## src/rtl/timer_pkg.sv

```systemverilog
// Shared constants, helpers and the alarm-mode type for the tick cascade.
package timer_pkg;

  localparam int unsigned CLK_HZ_DEFAULT  = 50_000_000;
  localparam int unsigned BASE_HZ_DEFAULT = 1000;

  typedef enum logic {
    ONE_SHOT = 1'b0,
    PERIODIC = 1'b1
  } alarm_mode_e;

  // Ceiling log2; 0 for values 0 and 1
  function automatic int unsigned clog2_u(input int unsigned value);
    int unsigned result;
    longint unsigned span;
    result = 0;
    span   = 1;
    while (span < longint'(value)) begin
      span   = span << 1;
      result = result + 1;
    end
    return result;
  endfunction

  function automatic int unsigned max_u(input int unsigned a, input int unsigned b);
    return (a > b) ? a : b;
  endfunction

endpackage

```

## src/rtl/mod_counter.sv

```systemverilog
// Modulo-MOD counter with a registered terminal-count flag.
module mod_counter
  import timer_pkg::*;
#(
  parameter  int unsigned MOD = 10,
  localparam int unsigned W   = max_u(1, clog2_u(MOD))
) (
  input  logic         clk,
  input  logic         async_nreset,
  input  logic         inc,
  input  logic         clr,
  output logic [W-1:0] cnt,
  output logic         at_max
);

  localparam logic [W-1:0] LAST = W'(MOD - 1);

  logic [W-1:0] cnt_next;

  // Next count: clear wins, otherwise wrap at the terminal value
  always_comb begin
    cnt_next = cnt;
    if (clr) begin
      cnt_next = '0;
    end else if (inc) begin
      cnt_next = at_max ? '0 : cnt + W'(1);
    end
  end

  // Count register; at_max tracks cnt == MOD-1 so it is true from reset when MOD is 1
  always_ff @(posedge clk or negedge async_nreset) begin
    if (!async_nreset) begin
      cnt    <= '0;
      at_max <= (LAST == '0);
    end else begin
      cnt    <= cnt_next;
      at_max <= (cnt_next == LAST);
    end
  end

endmodule

```

## src/rtl/timer_cascade.sv

```systemverilog
// Prescaler plus mod-RATIO stage chain producing coincident tick strobes,
// with a countdown alarm that runs on any selected tick.
module timer_cascade
  import timer_pkg::*;
#(
  parameter  int unsigned CLK_HZ     = CLK_HZ_DEFAULT,
  parameter  int unsigned BASE_HZ    = BASE_HZ_DEFAULT,
  parameter  int unsigned RATIO      = 10,
  parameter  int unsigned NUM_STAGES = 4,
  parameter  int unsigned ALARM_W    = 16,
  localparam int unsigned BASE_DIV   = CLK_HZ / BASE_HZ,
  localparam int unsigned SEL_W      = max_u(1, clog2_u(NUM_STAGES))
) (
  input  logic                  clk,
  input  logic                  async_nreset,
  input  logic                  enable,
  input  logic                  clear,
  output logic [NUM_STAGES-1:0] tick,
  input  logic                  alarm_load,
  input  logic [ALARM_W-1:0]    alarm_value,
  input  logic [SEL_W-1:0]      alarm_sel,
  input  logic                  alarm_periodic,
  output logic                  alarm_pulse,
  output logic                  alarm_active,
  output logic [ALARM_W-1:0]    alarm_count
);

  localparam int unsigned      BASE_W  = max_u(1, clog2_u(BASE_DIV));
  localparam int unsigned      CNT_W   = max_u(1, clog2_u(RATIO));
  localparam logic [SEL_W-1:0] SEL_MAX = SEL_W'(NUM_STAGES - 1);

  // Reject parameter sets the cascade cannot honour
  if (CLK_HZ % BASE_HZ != 0) begin : g_bad_base
    $error("timer_cascade: CLK_HZ must be an integer multiple of BASE_HZ");
  end
  if (RATIO < 2) begin : g_bad_ratio
    $error("timer_cascade: RATIO must be at least 2");
  end
  if (NUM_STAGES < 1) begin : g_bad_stages
    $error("timer_cascade: NUM_STAGES must be at least 1");
  end

  logic                  run_c;
  logic [BASE_W-1:0]     base_cnt;
  logic                  unused_base_cnt;
  logic [NUM_STAGES-1:0] stage_at_max;

  assign run_c           = enable && !clear;
  assign unused_base_cnt = ^base_cnt;

  mod_counter #(
    .MOD (BASE_DIV)
  ) u_prescaler (
    .clk          (clk),
    .async_nreset (async_nreset),
    .inc          (run_c),
    .clr          (clear),
    .cnt          (base_cnt),
    .at_max       (stage_at_max[0])
  );

  for (genvar k = 1; k < NUM_STAGES; k++) begin : g_stage
    logic [CNT_W-1:0] cnt;
    logic             unused_cnt;

    assign unused_cnt = ^cnt;

    mod_counter #(
      .MOD (RATIO)
    ) u_stage (
      .clk          (clk),
      .async_nreset (async_nreset),
      .inc          (tick[k-1]),
      .clr          (clear),
      .cnt          (cnt),
      .at_max       (stage_at_max[k])
    );
  end

  // Tick k fires when the base and all stages up to k sit at their terminal values
  always_comb begin
    logic chain;
    chain = run_c;
    for (int unsigned k = 0; k < NUM_STAGES; k++) begin
      chain   = chain && stage_at_max[k];
      tick[k] = chain;
    end
  end

  logic [SEL_W-1:0]   sel_l, sel_d;
  alarm_mode_e        mode_l, mode_d;
  logic [ALARM_W-1:0] reload_l, reload_d;
  logic [ALARM_W-1:0] count_d;
  logic               active_d;
  logic               pulse_d;
  logic [SEL_W-1:0]   sel_idx_c;
  logic               tick_sel_c;

  // Clamp the latched selector and pick the tick the alarm counts on
  always_comb begin
    sel_idx_c = sel_l;
    if (32'(sel_l) >= NUM_STAGES) begin
      sel_idx_c = SEL_MAX;
    end
    tick_sel_c = 1'b0;
    for (int unsigned k = 0; k < NUM_STAGES; k++) begin
      if (32'(sel_idx_c) == k) begin
        tick_sel_c = tick[k];
      end
    end
  end

  // Alarm next state: clear, then load/disarm, then countdown on the selected tick
  always_comb begin
    sel_d    = sel_l;
    mode_d   = mode_l;
    reload_d = reload_l;
    count_d  = alarm_count;
    active_d = alarm_active;
    pulse_d  = 1'b0;
    if (clear) begin
      active_d = 1'b0;
      count_d  = '0;
    end else if (alarm_load) begin
      if (alarm_value != '0) begin
        sel_d    = alarm_sel;
        mode_d   = alarm_periodic ? PERIODIC : ONE_SHOT;
        reload_d = alarm_value;
        count_d  = alarm_value;
        active_d = 1'b1;
      end else begin
        active_d = 1'b0;
        count_d  = '0;
      end
    end else if (alarm_active && tick_sel_c) begin
      if (alarm_count > ALARM_W'(1)) begin
        count_d = alarm_count - ALARM_W'(1);
      end else if (alarm_count == ALARM_W'(1)) begin
        pulse_d = 1'b1;
        if (mode_l == PERIODIC) begin
          count_d = reload_l;
        end else begin
          count_d  = '0;
          active_d = 1'b0;
        end
      end
    end
  end

  // Alarm state and registered outputs
  always_ff @(posedge clk or negedge async_nreset) begin
    if (!async_nreset) begin
      sel_l        <= '0;
      mode_l       <= ONE_SHOT;
      reload_l     <= '0;
      alarm_count  <= '0;
      alarm_active <= 1'b0;
      alarm_pulse  <= 1'b0;
    end else begin
      sel_l        <= sel_d;
      mode_l       <= mode_d;
      reload_l     <= reload_d;
      alarm_count  <= count_d;
      alarm_active <= active_d;
      alarm_pulse  <= pulse_d;
    end
  end

endmodule

```

## config.mk

```make
export PLATFORM = ihp-sg13g2
export DESIGN_NAME = timer_cascade
export DESIGN_NICKNAME = d
export VERILOG_FILES = /design/src/rtl/timer_pkg.sv /design/src/rtl/mod_counter.sv /design/src/rtl/timer_cascade.sv
export SDC_FILE = /design/constraint.sdc
export NUM_CORES = 1
export LEC_CHECK = 0
export BUFFER_PORTS_ARGS = -buffer_cell sg13g2_buf_2
export CAP_MARGIN = 20
export CORE_MARGIN = 25
export CORE_UTILIZATION = 30
export DETAILED_ROUTE_END_ITERATION = 7
export GPL_ROUTABILITY_DRIVEN = 0
export GPL_TIMING_DRIVEN = 0
export PLACE_DENSITY = 0.45
export SYNTH_ARGS = -nofsm -noshare
export SYNTH_HDL_FRONTEND = slang
export SYNTH_SLANG_ARGS = --single-unit
```

## constraint.sdc

```tcl
create_clock -name clk -period 1.8 [get_ports clk]
set_clock_uncertainty 0.05 [all_clocks]
set_input_delay 0.27 -clock clk [delete_from_list [all_inputs] [get_ports clk]]
set_output_delay 0.27 -clock clk [all_outputs]
set_load 0.005 [all_outputs]
```

# Yosys cells after proc, flatten, opt, wreduce, memory -nomap -nowiden
# Index checks and enable logic that the tools add are counted.
# word_totals
ff_bits,69
inputBits,24
output_inout_bits,22
word_cells,82
# op_classes
n_addsub,5
n_lt_le_gt_ge,1
n_eq_ne,10
mux,36
bitwise_logic,1
reduce_logical,15
# op_table
op,n
$mux W16,10
$mux W4,9
$mux W1,17
$add A16 B1 Y16 const B,1
$eq A16 B1 Y1 const B,1
$eq A16 B16 Y1 const B,1
$gt A16 B1 Y1 const B,1
$reduce_bool A16 Y1,1
$sub A16 B1 Y16 const B,1
$add A4 B1 Y4 const B,3
$eq A4 B4 Y1 const B,3
$logic_and A1 B1 Y1,6
$ne A3 B3 Y1 const B,2
$reduce_bool A3 Y1,2
$eq A2 B2 Y1 const B,2
$reduce_and A4 Y1,1
$reduce_bool A4 Y1,1
$reduce_and A3 Y1,1
$eq A2 B1 Y1 const B,1
$logic_not A2 Y1,1
$reduce_and A2 Y1,1
$logic_not A1 Y1,1
$not A1 Y1,1

# Logic depth before layout (Yosys ltp)
# Gate-level depths: netlist of the first run.
# depth
word_depth,11
ltp_mapped,9
ltp_nobuf,7

# By module
# A second synthesis of the first run with hierarchy kept.
# hier_totals
cells_unflattened,409
area_unflattened_um2,6817.6
# modules_own_cells
mod,instances,cells_each,area_each_um2,seq_area_each_um2
timer_cascade,1,250,3934.5,1812.6
mod_counter (u_prescaler),1,96,1647.5,832.8
mod_counter (g_stage[1].u_stage ...),3,21,411.9,244.9

# Worst setup path after synthesis of the first run
# Ideal clock, no wire load.
# synth_path
path_type,input to register
start,in clear
end,reg u_prescaler.at_max
setup_time_ps,120
arrival_time_ps,1164
required_time_ps,1630
setup_slack_ps,467
path_stages,6
n_path_buf,0
path_cell_list,nand2b_2 > nor4_2 > and3_2 > nand3_1 > o21ai_1 > and4_1
# synth_between
elab_chain_cells,5
# synth_rtl
item,line_no,text
"start, declared",timer_cascade.sv:17,"input logic clear,"
$logic_not A1 Y1,timer_cascade.sv:48,assign run_c = enable && !clear;
$logic_and A1 B1 Y1,timer_cascade.sv:48,
$mux W16,mod_counter.sv:25,end else if (inc) begin
$mux W16 *,mod_counter.sv:23,if (clr) begin
$eq A16 B16 Y1 *,mod_counter.sv:37,at_max <= (cnt_next == LAST);
"end signal, assigned",mod_counter.sv:34,at_max <= (LAST == '0);
"end signal, assigned",mod_counter.sv:37,
"end, declared",mod_counter.sv:13,output logic at_max
# Every way passes the cells marked *; elsewhere a longest branch is shown, timed or not.
# A chain may end at the register's enable or synchronous reset.

# Worst setup path in the final report of the first run
# layout_path
start,reg u_prescaler.at_max
end,out tick[3]
# layout_between
elab_chain_cells,4
# layout_rtl
item,line_no,text
$logic_and A1 B1 Y1 (2 in series),timer_cascade.sv:85,chain = chain && stage_at_max[k];
named net g_stage[2].u_stage.inc,mod_counter.sv:10,"input logic inc,"
$logic_and A1 B1 Y1,timer_cascade.sv:85,
named net g_stage[3].u_stage.inc,mod_counter.sv:10,
$logic_and A1 B1 Y1,timer_cascade.sv:85,
"end, declared",timer_cascade.sv:18,"output logic [NUM_STAGES-1:0] tick,"
# The timed path passes the listed nets, and every way through them passes these cells.

==> results of run 1 <==
==> worst max path at each step <==
stage	end	slack, ns	depth (start not counted)
2_1_floorplan	u_prescaler.at_max	0.47	6
3_3_place_gp	reload_l[12]	0.04	8
3_5_place_dp	reload_l[4]	-0.14	10
4_1_cts	tick[3]	0.03	8
5_1_grt	tick[3]	0.02	8
6_report	tick[3]	0.14	8
==> tightest hold or removal path: stages <==
cell     delay (ns)
buf_2          0.07
nand2_1        0.05
o21ai_1        0.04
==> placed cells by master, fill, tap and decap left out, drive strengths merged, types with 11 or more instances in the layout <==
| master | netlist | routed |
|---|---|---|
| nand4 | 11 | 11 |
| a22oi | 24 | 24 |
| o21ai | 33 | 33 |
| nor3 | 11 | 11 |
| nand3 | 20 | 20 |
| dfrbpq | 69 | 69 |
| xnor2 | 17 | 17 |
| buf | 22 | 116 |
| inv | 35 | 46 |
| and2 | 11 | 11 |
| xor2 | 11 | 11 |
| nand2 | 23 | 23 |
| nor2 | 39 | 39 |
| a21oi | 27 | 27 |
==> per-layer routing <==
metal | routed length (µm) | vias to the layer above | track usage [%]
Metal2 | 8410 | 1522 | 13.7
Metal5 | 0 | - | 0
Metal1 | - | 1686 | -
Metal3 | 7170 | 66 | 8.88
Metal4 | 522 | 0 | 0.246
==> cell families after synthesis <==
kind of cell | share of synthesized area (%)
buffers and inverters | 7.21
multiplexers | 1.87
AND/OR/NAND/NOR | 21.7
AO/OA/AOI/OAI | 13.3
flip-flops | 49.9
XOR/XNOR | 6.00
==> per-stage QoR <==
step / utilization [%] / cell area [µm²] / std cells
floorplan: - / 6770 / 408
global placement: 32.5 / 7170 / 452
detailed placement: 33.4 / 7380 / 480
CTS: 37.3 / 8240 / 513
global route: 37.4 / 8260 / 513
finish: 37.4 / 8260 / 513
==> repair_timing <==
action / 4_1_cts / 5_1_grt
pin swaps: 2 / 1
setup endpoints to repair: 4 / 5
setup buffers: 5 / 0
resized for setup: 3 / 5
gates cloned: 0 / 0
==> flip-flops by register name, indices dropped and copies added (netlist names), 2 cells and up <==
register and flops:
alarm_count 16, g_stage.u_stage.at_max 3, g_stage.u_stage.cnt 12, reload_l 16
sel_idx_c 2, u_prescaler.cnt 16
==> layout make-up <==
cell class                      instances  area [µm²]
Inverter                               35         192
Buffer                                 22         296
Clock inverter                         11        59.9
Multi-Input combinational cell        282        2920
Clock buffer                           17         749
Fill cell                            1434       13800
Timing Repair Buffer                   77         662
Sequential cell                        69        3380
==> report_power, final <==
part / switching [W] / internal (W)
Combinational: 0.000182 / 0.000138
Clock: 0.000564 / 0.00135
Sequential: 0.0000527 / 0.00218
==> metrics, run 1 <==
Crit Path Class=reg -> out; Synth warnings=1; worst-margin pin slew=0.283 ns; FF+latch count, synth=69; hpwl dp=~12 mm; max-fanout violation count=1; Mapped Area=6770 µm²; vias in the first global route=3349; CP Data Required Time=1.48 ns; H-tree levels=4; RR Startpoint=alarm_count[5]; Max transition margin=88.7%; First-pass DRT Iterations=4; via count=3274; IO Port Bufs=between 40 and 50; largest net degree at the start of global routing=17; synth unique cells=35; Hold Slack=around 0.11 ns; Vias per Instance=6.38; ANT cells=0; syn nets=432; WP buf/inv=5; Post-Syn Instances=between 400 and 500; slack of the critical path=0.139 ns; final hold viol count=0; RSZ-0062 raised after global routing=false; Num CTS Buffers=17; initial antenna violation count=0; shortest period the worst path allows=1.66 ns; Ports=46; Reg2Reg Setup Slack=~0.14 ns; CP Launch Type=register; drt wl/cell=roughly 31 µm; global-route wire length before repair=around 24 mm; dominant cells by area after synthesis=dfrbpq_1 (50%), o21ai_1 (4.4%), nor2_1 (4.2%); critical-path maximum fanout=8; status=finished, violations left; TritonCTS clock tree=done; hold path depth=3; root buffer cell=buf_8; hold_sp=alarm_value[3]; clk sink count=69; Hold Crit Class=in -> reg; Seq/Total Area, Yosys=49.9%; GRT overflow=0; drc violations=0; area leader, netlist=dfrbpq_1; clock buffer depth=2; DR iter-0 viols=132; Max VDD drop=8.03 mV; top_reg_cell synth=dfrbpq_1; WL final=16.1 mm; core box area=22100 µm²; Total Routing Usage GR=around 5.6%; Clock Latency Late Sink=0.30 ns; Area Growth Syn to Fin=21.9%; pre-CTS setup slack=-0.140 ns; crit path cell chain=inv_1 > nor3_2 > buf_8 > and2_1 > buf_2 > buf_2 > and2_1 > buf_2; Peak Freq=0.602 GHz; die footprint=40100 µm²; Final setup viols=0; DRT antenna net count=0; max-slew violation count=0; Rows=39; setup TNS=0 ns; period utilization=between 90% and 100%; die width=200 µm; Largest delay share family, worst path=buffers and inverters; PD cells=540 nW/µm²; arrival time worst endpoint=1.34 ns; Die H=between 200 and 250 µm; total power=0.00446 W; Leakage=about 910 nW; layout cell share with drive strength beyond 1=~18%; hold_buf cts=0; initial core utilization=30.7%; # nets final=528; Slowest-stage cell, CP=dfrbpq_2; Avg Cell Area, Syn=about 17 µm²; CTS clock-pin slew for the worst setup and hold paths=0.03 ns; crit path from=u_prescaler.at_max; peak per-stage delay on the critical path=0.21 ns; # Max-Cap Violations=0; Reg2Reg Capture Point=alarm_count[4]; hold endpoint=reload_l[3]; most frequent cells after synthesis=dfrbpq_1 (69), nor2_1 (39), inv_1 (34), o21ai_1 (33), a21oi_1 (27); failing checks=fanout limit; Tap Count=0; most used cell, CP=buf_2; reg2reg path depth=10; Critical Path End Type=primary output; Yosys top cell area share=49.9%; most common cell in the netlist=dfrbpq_1
No activity file was read; power rests on OpenSTA's default activity.
==> run 2, diff against run 1 <==
CORE_ASPECT_RATIO = 0.5   (was not set)
TNS_END_PERCENT = 10   (was not set)
==> metrics, run 2 (synthesis results as in run 1) <==
status=finished, violations left; failing checks=fanout limit; top flop regs=alarm_count: 16 flops, reload_l: 16 flops, u_prescaler.cnt: 16 flops; commonest non-fill, non-tap cell in the layout=dfrbpq_1; sw frac=18.1%; drc violations=0; DRT antenna net count=0; hold endpoint=mode_l; core box area=21600 µm²; Max transition margin=89.5%; hold path depth=2; hpwl dp=11.9 mm; CTS clock-pin slew for the worst setup and hold paths=0.03 ns; layout cell share with drive strength beyond 1=~17%; Seq pwr share=between 40% and 50%; Reg2Reg Capture Point=alarm_count[7]; via count=around 3200; TritonCTS clock tree=done; drt wl/cell=30.2 µm; commonest non-fill, non-tap cells in the layout=dfrbpq_1 (69), buf_2 (54), inv_1 (45); Metal3 Use GR=8.31%; Rows=27; Clock Latency Late Sink=0.30 ns; Slowest-stage cell, CP=dfrbpq_1; period utilization=93.7%; Clk pwr share=43.0%; IO Port Bufs=44; die footprint=between 40000 and 50000 µm²; Metal2 Resource Use GR=around an eighth; hold_buf cts=0; GRT overflow=0; Ports=between 40 and 50; arrival time worst endpoint=1.79 ns; WL final=15.6 mm; H-tree levels=4; Pint=approximately 0.0037 W; Largest delay share family, worst path=buffers and inverters; clock buffer depth=2; Tap Count=0; Reg2Reg Setup Slack=0.11 ns; critical-path maximum fanout=8; peak per-stage delay on the critical path=~0.25 ns; Sw Pwr=0.000810 W; die width=~260 µm; DR iter-0 viols=201; First-pass DRT Iterations=4; max-slew violation count=0; reg2reg path depth=9; vias in the first global route=~3500; clk sink count=69; Critical Path End Type=register; final instance area=8270 µm²; Comb pwr share=slightly above 7%; Total Routing Usage GR=5.28%; crit path cell chain=nor4_2 > buf_2 > nand4_1 > nand4_1 > buf_8 > buf_8 > buf_1 > a21oi_1 > a221oi_1; Leakage=879 nW; initial antenna violation count=0; CP Data Required Time=about 1.9 ns; Max VDD drop=9.37 mV; Crit Path Class=reg -> reg; worst-margin pin slew=0.265 ns; largest net degree at the start of global routing=17; Final setup viols=0; RR Startpoint=alarm_count[1]; RSZ-0062 raised after global routing=false; Hold Crit Class=in -> reg; Most Used Layer, Global Route=Metal2; Metal4 track demand over resource=0.0972%; CP Launch Type=register; filler instances=1377; PD cells=about 540 nW/µm²; # Max-Cap Violations=0; Num CTS Buffers=17; final hold viol count=0; global-route wire length before repair=24.1 mm; shortest period the worst path allows=1.69 ns; # nets final=532; root buffer cell=buf_8; WP buf/inv=4; Peak Freq=0.593 GHz; Hold Slack=0.116 ns; initial core utilization=31.4%; ANT cells=0; placed instance area=7380 µm²; total power=0.00447 W; Area Growth Syn to Fin=22.1%; max-fanout violation count=1; Vias per Instance=6.26; Die H=156 µm; hold_sp=alarm_periodic
==> run 2: worst max-delay path by stage <==
stage / startpoint / to / slack (ns) / cells after the start
global placement: alarm_value[11] / reload_l[12] / 0.06 / 8
finish: alarm_count[1] / alarm_count[7] / 0.11 / 9
CTS: alarm_count[7] / alarm_count[6] / -0.002 / 8
floorplan: clear / u_prescaler.at_max / 0.47 / 6
detailed placement: alarm_value[11] / reload_l[14] / -0.11 / 10
global route: u_prescaler.at_max / tick[3] / 0.01 / 8
==> run 2: routing by layer <==
layer   wire length, µm  vias up
Metal1                -     1690
Metal3             6830       31
Metal2             8540     1515
Metal4              242        0
Metal5                0        -
==> run 2: what timing repair did <==
action,in CTS,in global routing
setup buffers,1,7
pin swaps,2,4
setup endpoints to repair,5,12
gates resized for setup,2,2
==> run 2: layout make-up <==
| type | count | area (µm²) | area share (%) |
|---|---|---|---|
| flip-flops and latches | 69 | 3380 | 40.9 |
| clock buffers | 17 | 749 | 9.06 |
| inverters | 35 | 192 | 2.33 |
| clock inverters | 11 | 59.9 | 0.724 |
| multi-input cells | 282 | 2920 | 35.3 |
| repair buffers | 81 | 677 | 8.18 |
| plain buffers | 22 | 296 | 3.58 |
==> run 2: worst reg2reg max path, stage delays in order (launching register included) <==
cell and delay, ns:
dfrbpq_1 0.25, nor4_2 0.15, buf_2 0.13, nand4_1 0.19, nand4_1 0.13, buf_8 0.11, buf_8 0.07, buf_1 0.19
a21oi_1 0.12, a221oi_1 0.14
==> run 2: per-stage QoR <==
stage                     util (%)  std cells  setup TNS, ns  setup slack (ns)
after floorplan                  -        408              0             0.467
after global placement        33.2        452              0            0.0576
after detailed placement      34.2        481         -0.792            -0.115
after CTS                     38.0        510       -0.00192          -0.00192
after global routing          38.3        517              0            0.0128
final                         38.3        517              0             0.113
==> run 2: power by group through the flow <==
stage | Sequential (W) | Combinational (W) | Clock, W
final | 0.00223 | 0.000319 | 0.00192
after global routing | 0.00224 | 0.000354 | 0.00203
after CTS | 0.00223 | 0.000313 | 0.00196
after detailed placement | 0.00225 | 0.000311 | 0
after global placement | 0.00225 | 0.000294 | 0
after floorplan | 0.00223 | 0.000173 | 0
==> run 3, diff against run 2 <==
CELL_PAD_IN_SITES_DETAIL_PLACEMENT = 1   (was not set)
CELL_PAD_IN_SITES_GLOBAL_PLACEMENT = 2   (was not set)
PLACE_DENSITY = 0.63   (was 0.45)
==> metrics, run 3 (synthesis results as in run 1) <==
CP Data Required Time=~1.9 ns; TritonCTS clock tree=done; Ports=between 40 and 50; via count=3234; global-route wire length before repair=26.0 mm; worst-margin pin slew=0.288 ns; Vias per Instance=6.27; Area Growth Syn to Fin=22.1%; Die H=156 µm; Crit Path Class=in -> reg; failing checks=fanout limit; DR iter-0 viols=roughly 230; Largest delay share family, worst path=buffers and inverters; Clock Latency Late Sink=0.30 ns; peak per-stage delay on the critical path=0.28 ns; CTS clock-pin slew for the worst setup and hold paths=roughly 0.03 ns; status=finished, violations left; Seq pwr share=~50%; commonest non-fill, non-tap cell in the layout=dfrbpq_1; root buffer cell=buf_8; top flop regs=alarm_count: 16 flops, reload_l: 16 flops, u_prescaler.cnt: 16 flops; reg2reg path depth=8; Tap Count=0; core box area=~22000 µm²; First-pass DRT Iterations=4; die footprint=41000 µm²; critical-path maximum fanout=8; shortest period the worst path allows=1.67 ns; Leakage=between 800 and 900 nW; Critical Path End Type=register; ANT cells=0; Clk pwr share=around 43%; Peak Freq=0.599 GHz; WP buf/inv=6; max-slew violation count=0; Core Util, Final=a little under two fifths; arrival time worst endpoint=roughly 1.8 ns; clk sink count=between 60 and 70; Sw Pwr=0.000823 W; Reg2Reg Setup Slack=0.15 ns; vias in the first global route=3564; Slowest-stage cell, CP=nor4_1; die width=263 µm; period utilization=92.7%; CP Launch Type=input port; H-tree levels=4; clock buffer depth=2; initial core utilization=31.4%; Pint=0.00366 W; # Max-Cap Violations=0; GRT overflow=0; Hold Crit Class=in -> reg; WP depth=10; commonest non-fill, non-tap cells in the layout=dfrbpq_1 (68), buf_2 (54), inv_1 (45); placed instance area=7380 µm²; most used cell, CP=buf_1; max-fanout violation count=1; Rows=27; layout cell share with drive strength beyond 1=around 18%; Total Routing Usage GR=~5.7%; RSZ-0062 raised after global routing=false; crit path cell chain=buf_2 > nor4_1 > nand4_1 > nand2_1 > buf_1 > buf_1 > buf_1 > buf_1 > a22oi_1 > inv_1; hold endpoint=mode_l; Hold Slack=0.119 ns; final hold viol count=0; WL final=16.9 mm; hpwl dp=12.8 mm; hold path depth=2; largest net degree at the start of global routing=17; Max transition margin=88.5%; DRT antenna net count=0; RR Startpoint=alarm_count[1]; IO Port Bufs=44; sw frac=18.3%; # nets final=approximately 530; hold_sp=alarm_periodic; Max VDD drop=11.8 mV; Comb pwr share=7.3%; Num CTS Buffers=17; Reg2Reg Capture Point=alarm_count[7]; PD cells=542 nW/µm²; drc violations=0; drt wl/cell=around 33 µm; final instance area=between 8000 and 9000 µm²; Final setup viols=0; initial antenna violation count=0; hold_buf cts=0
==> run 3: how the worst max path moves through the flow <==
stage	start	to	slack, ns
2_1_floorplan	clear	u_prescaler.at_max	0.47
3_3_place_gp	alarm_value[14]	reload_l[12]	0.002
3_5_place_dp	alarm_value[14]	reload_l[14]	-0.17
4_1_cts	u_prescaler.at_max	tick[3]	0.01
5_1_grt	alarm_count[1]	alarm_count[5]	0.007
6_report	alarm_value[14]	reload_l[4]	0.13
==> run 3: cell type report <==
class / instances / area (µm²)
clock buffer: 17 / 749
sequential: 69 / 3380
buffer: 22 / 296
clock inverter: 11 / 59.9
inverter: 35 / 192
timing repair buffer: 80 / 677
multi-input combinational: 282 / 2920
fill: 1503 / 13300
==> run 3: per-layer routing <==
metal	part of all wire, %	wire length [µm]	track usage, %
Metal4	1.4	242	0.0648
Metal3	42	7180	8.94
Metal5	0	0	0
Metal2	56	9500	14.6
==> run 3: stage by stage <==
step                setup slack (ns)  power (W)  instances  setup TNS [ns]
floorplan                      0.467    0.00241        408               0
global placement             0.00175    0.00255        452               0
detailed placement            -0.166    0.00257        481           -1.76
CTS                           0.0102    0.00453        513               0
global route                 0.00683    0.00465        516               0
finish                         0.132    0.00449        516               0
==> run 3: power by group through the flow <==
stage	Clock [W]	Combinational, W	Sequential [W]
2_1_floorplan	0	0.000173	0.00223
3_3_place_gp	0	0.000300	0.00225
3_5_place_dp	0	0.000320	0.00225
4_1_cts	0.00197	0.000329	0.00223
5_1_grt	0.00204	0.000370	0.00224
6_report	0.00193	0.000330	0.00223
==> run 3: repair_timing <==
action,4_1_cts,5_1_grt
cloned,0,0
setup endpoints to repair,10,7
resized for setup,3,3
setup buffers,4,3
pin swaps,2,4
==> run 3: worst register-to-register path, delay by kind of cell, from the launching register on <==
kind / cells / stage delay (ns)
simple gates: 3 / 0.58
buf+inv: 3 / 0.37
flops: 1 / 0.25
compound gates: 2 / 0.25
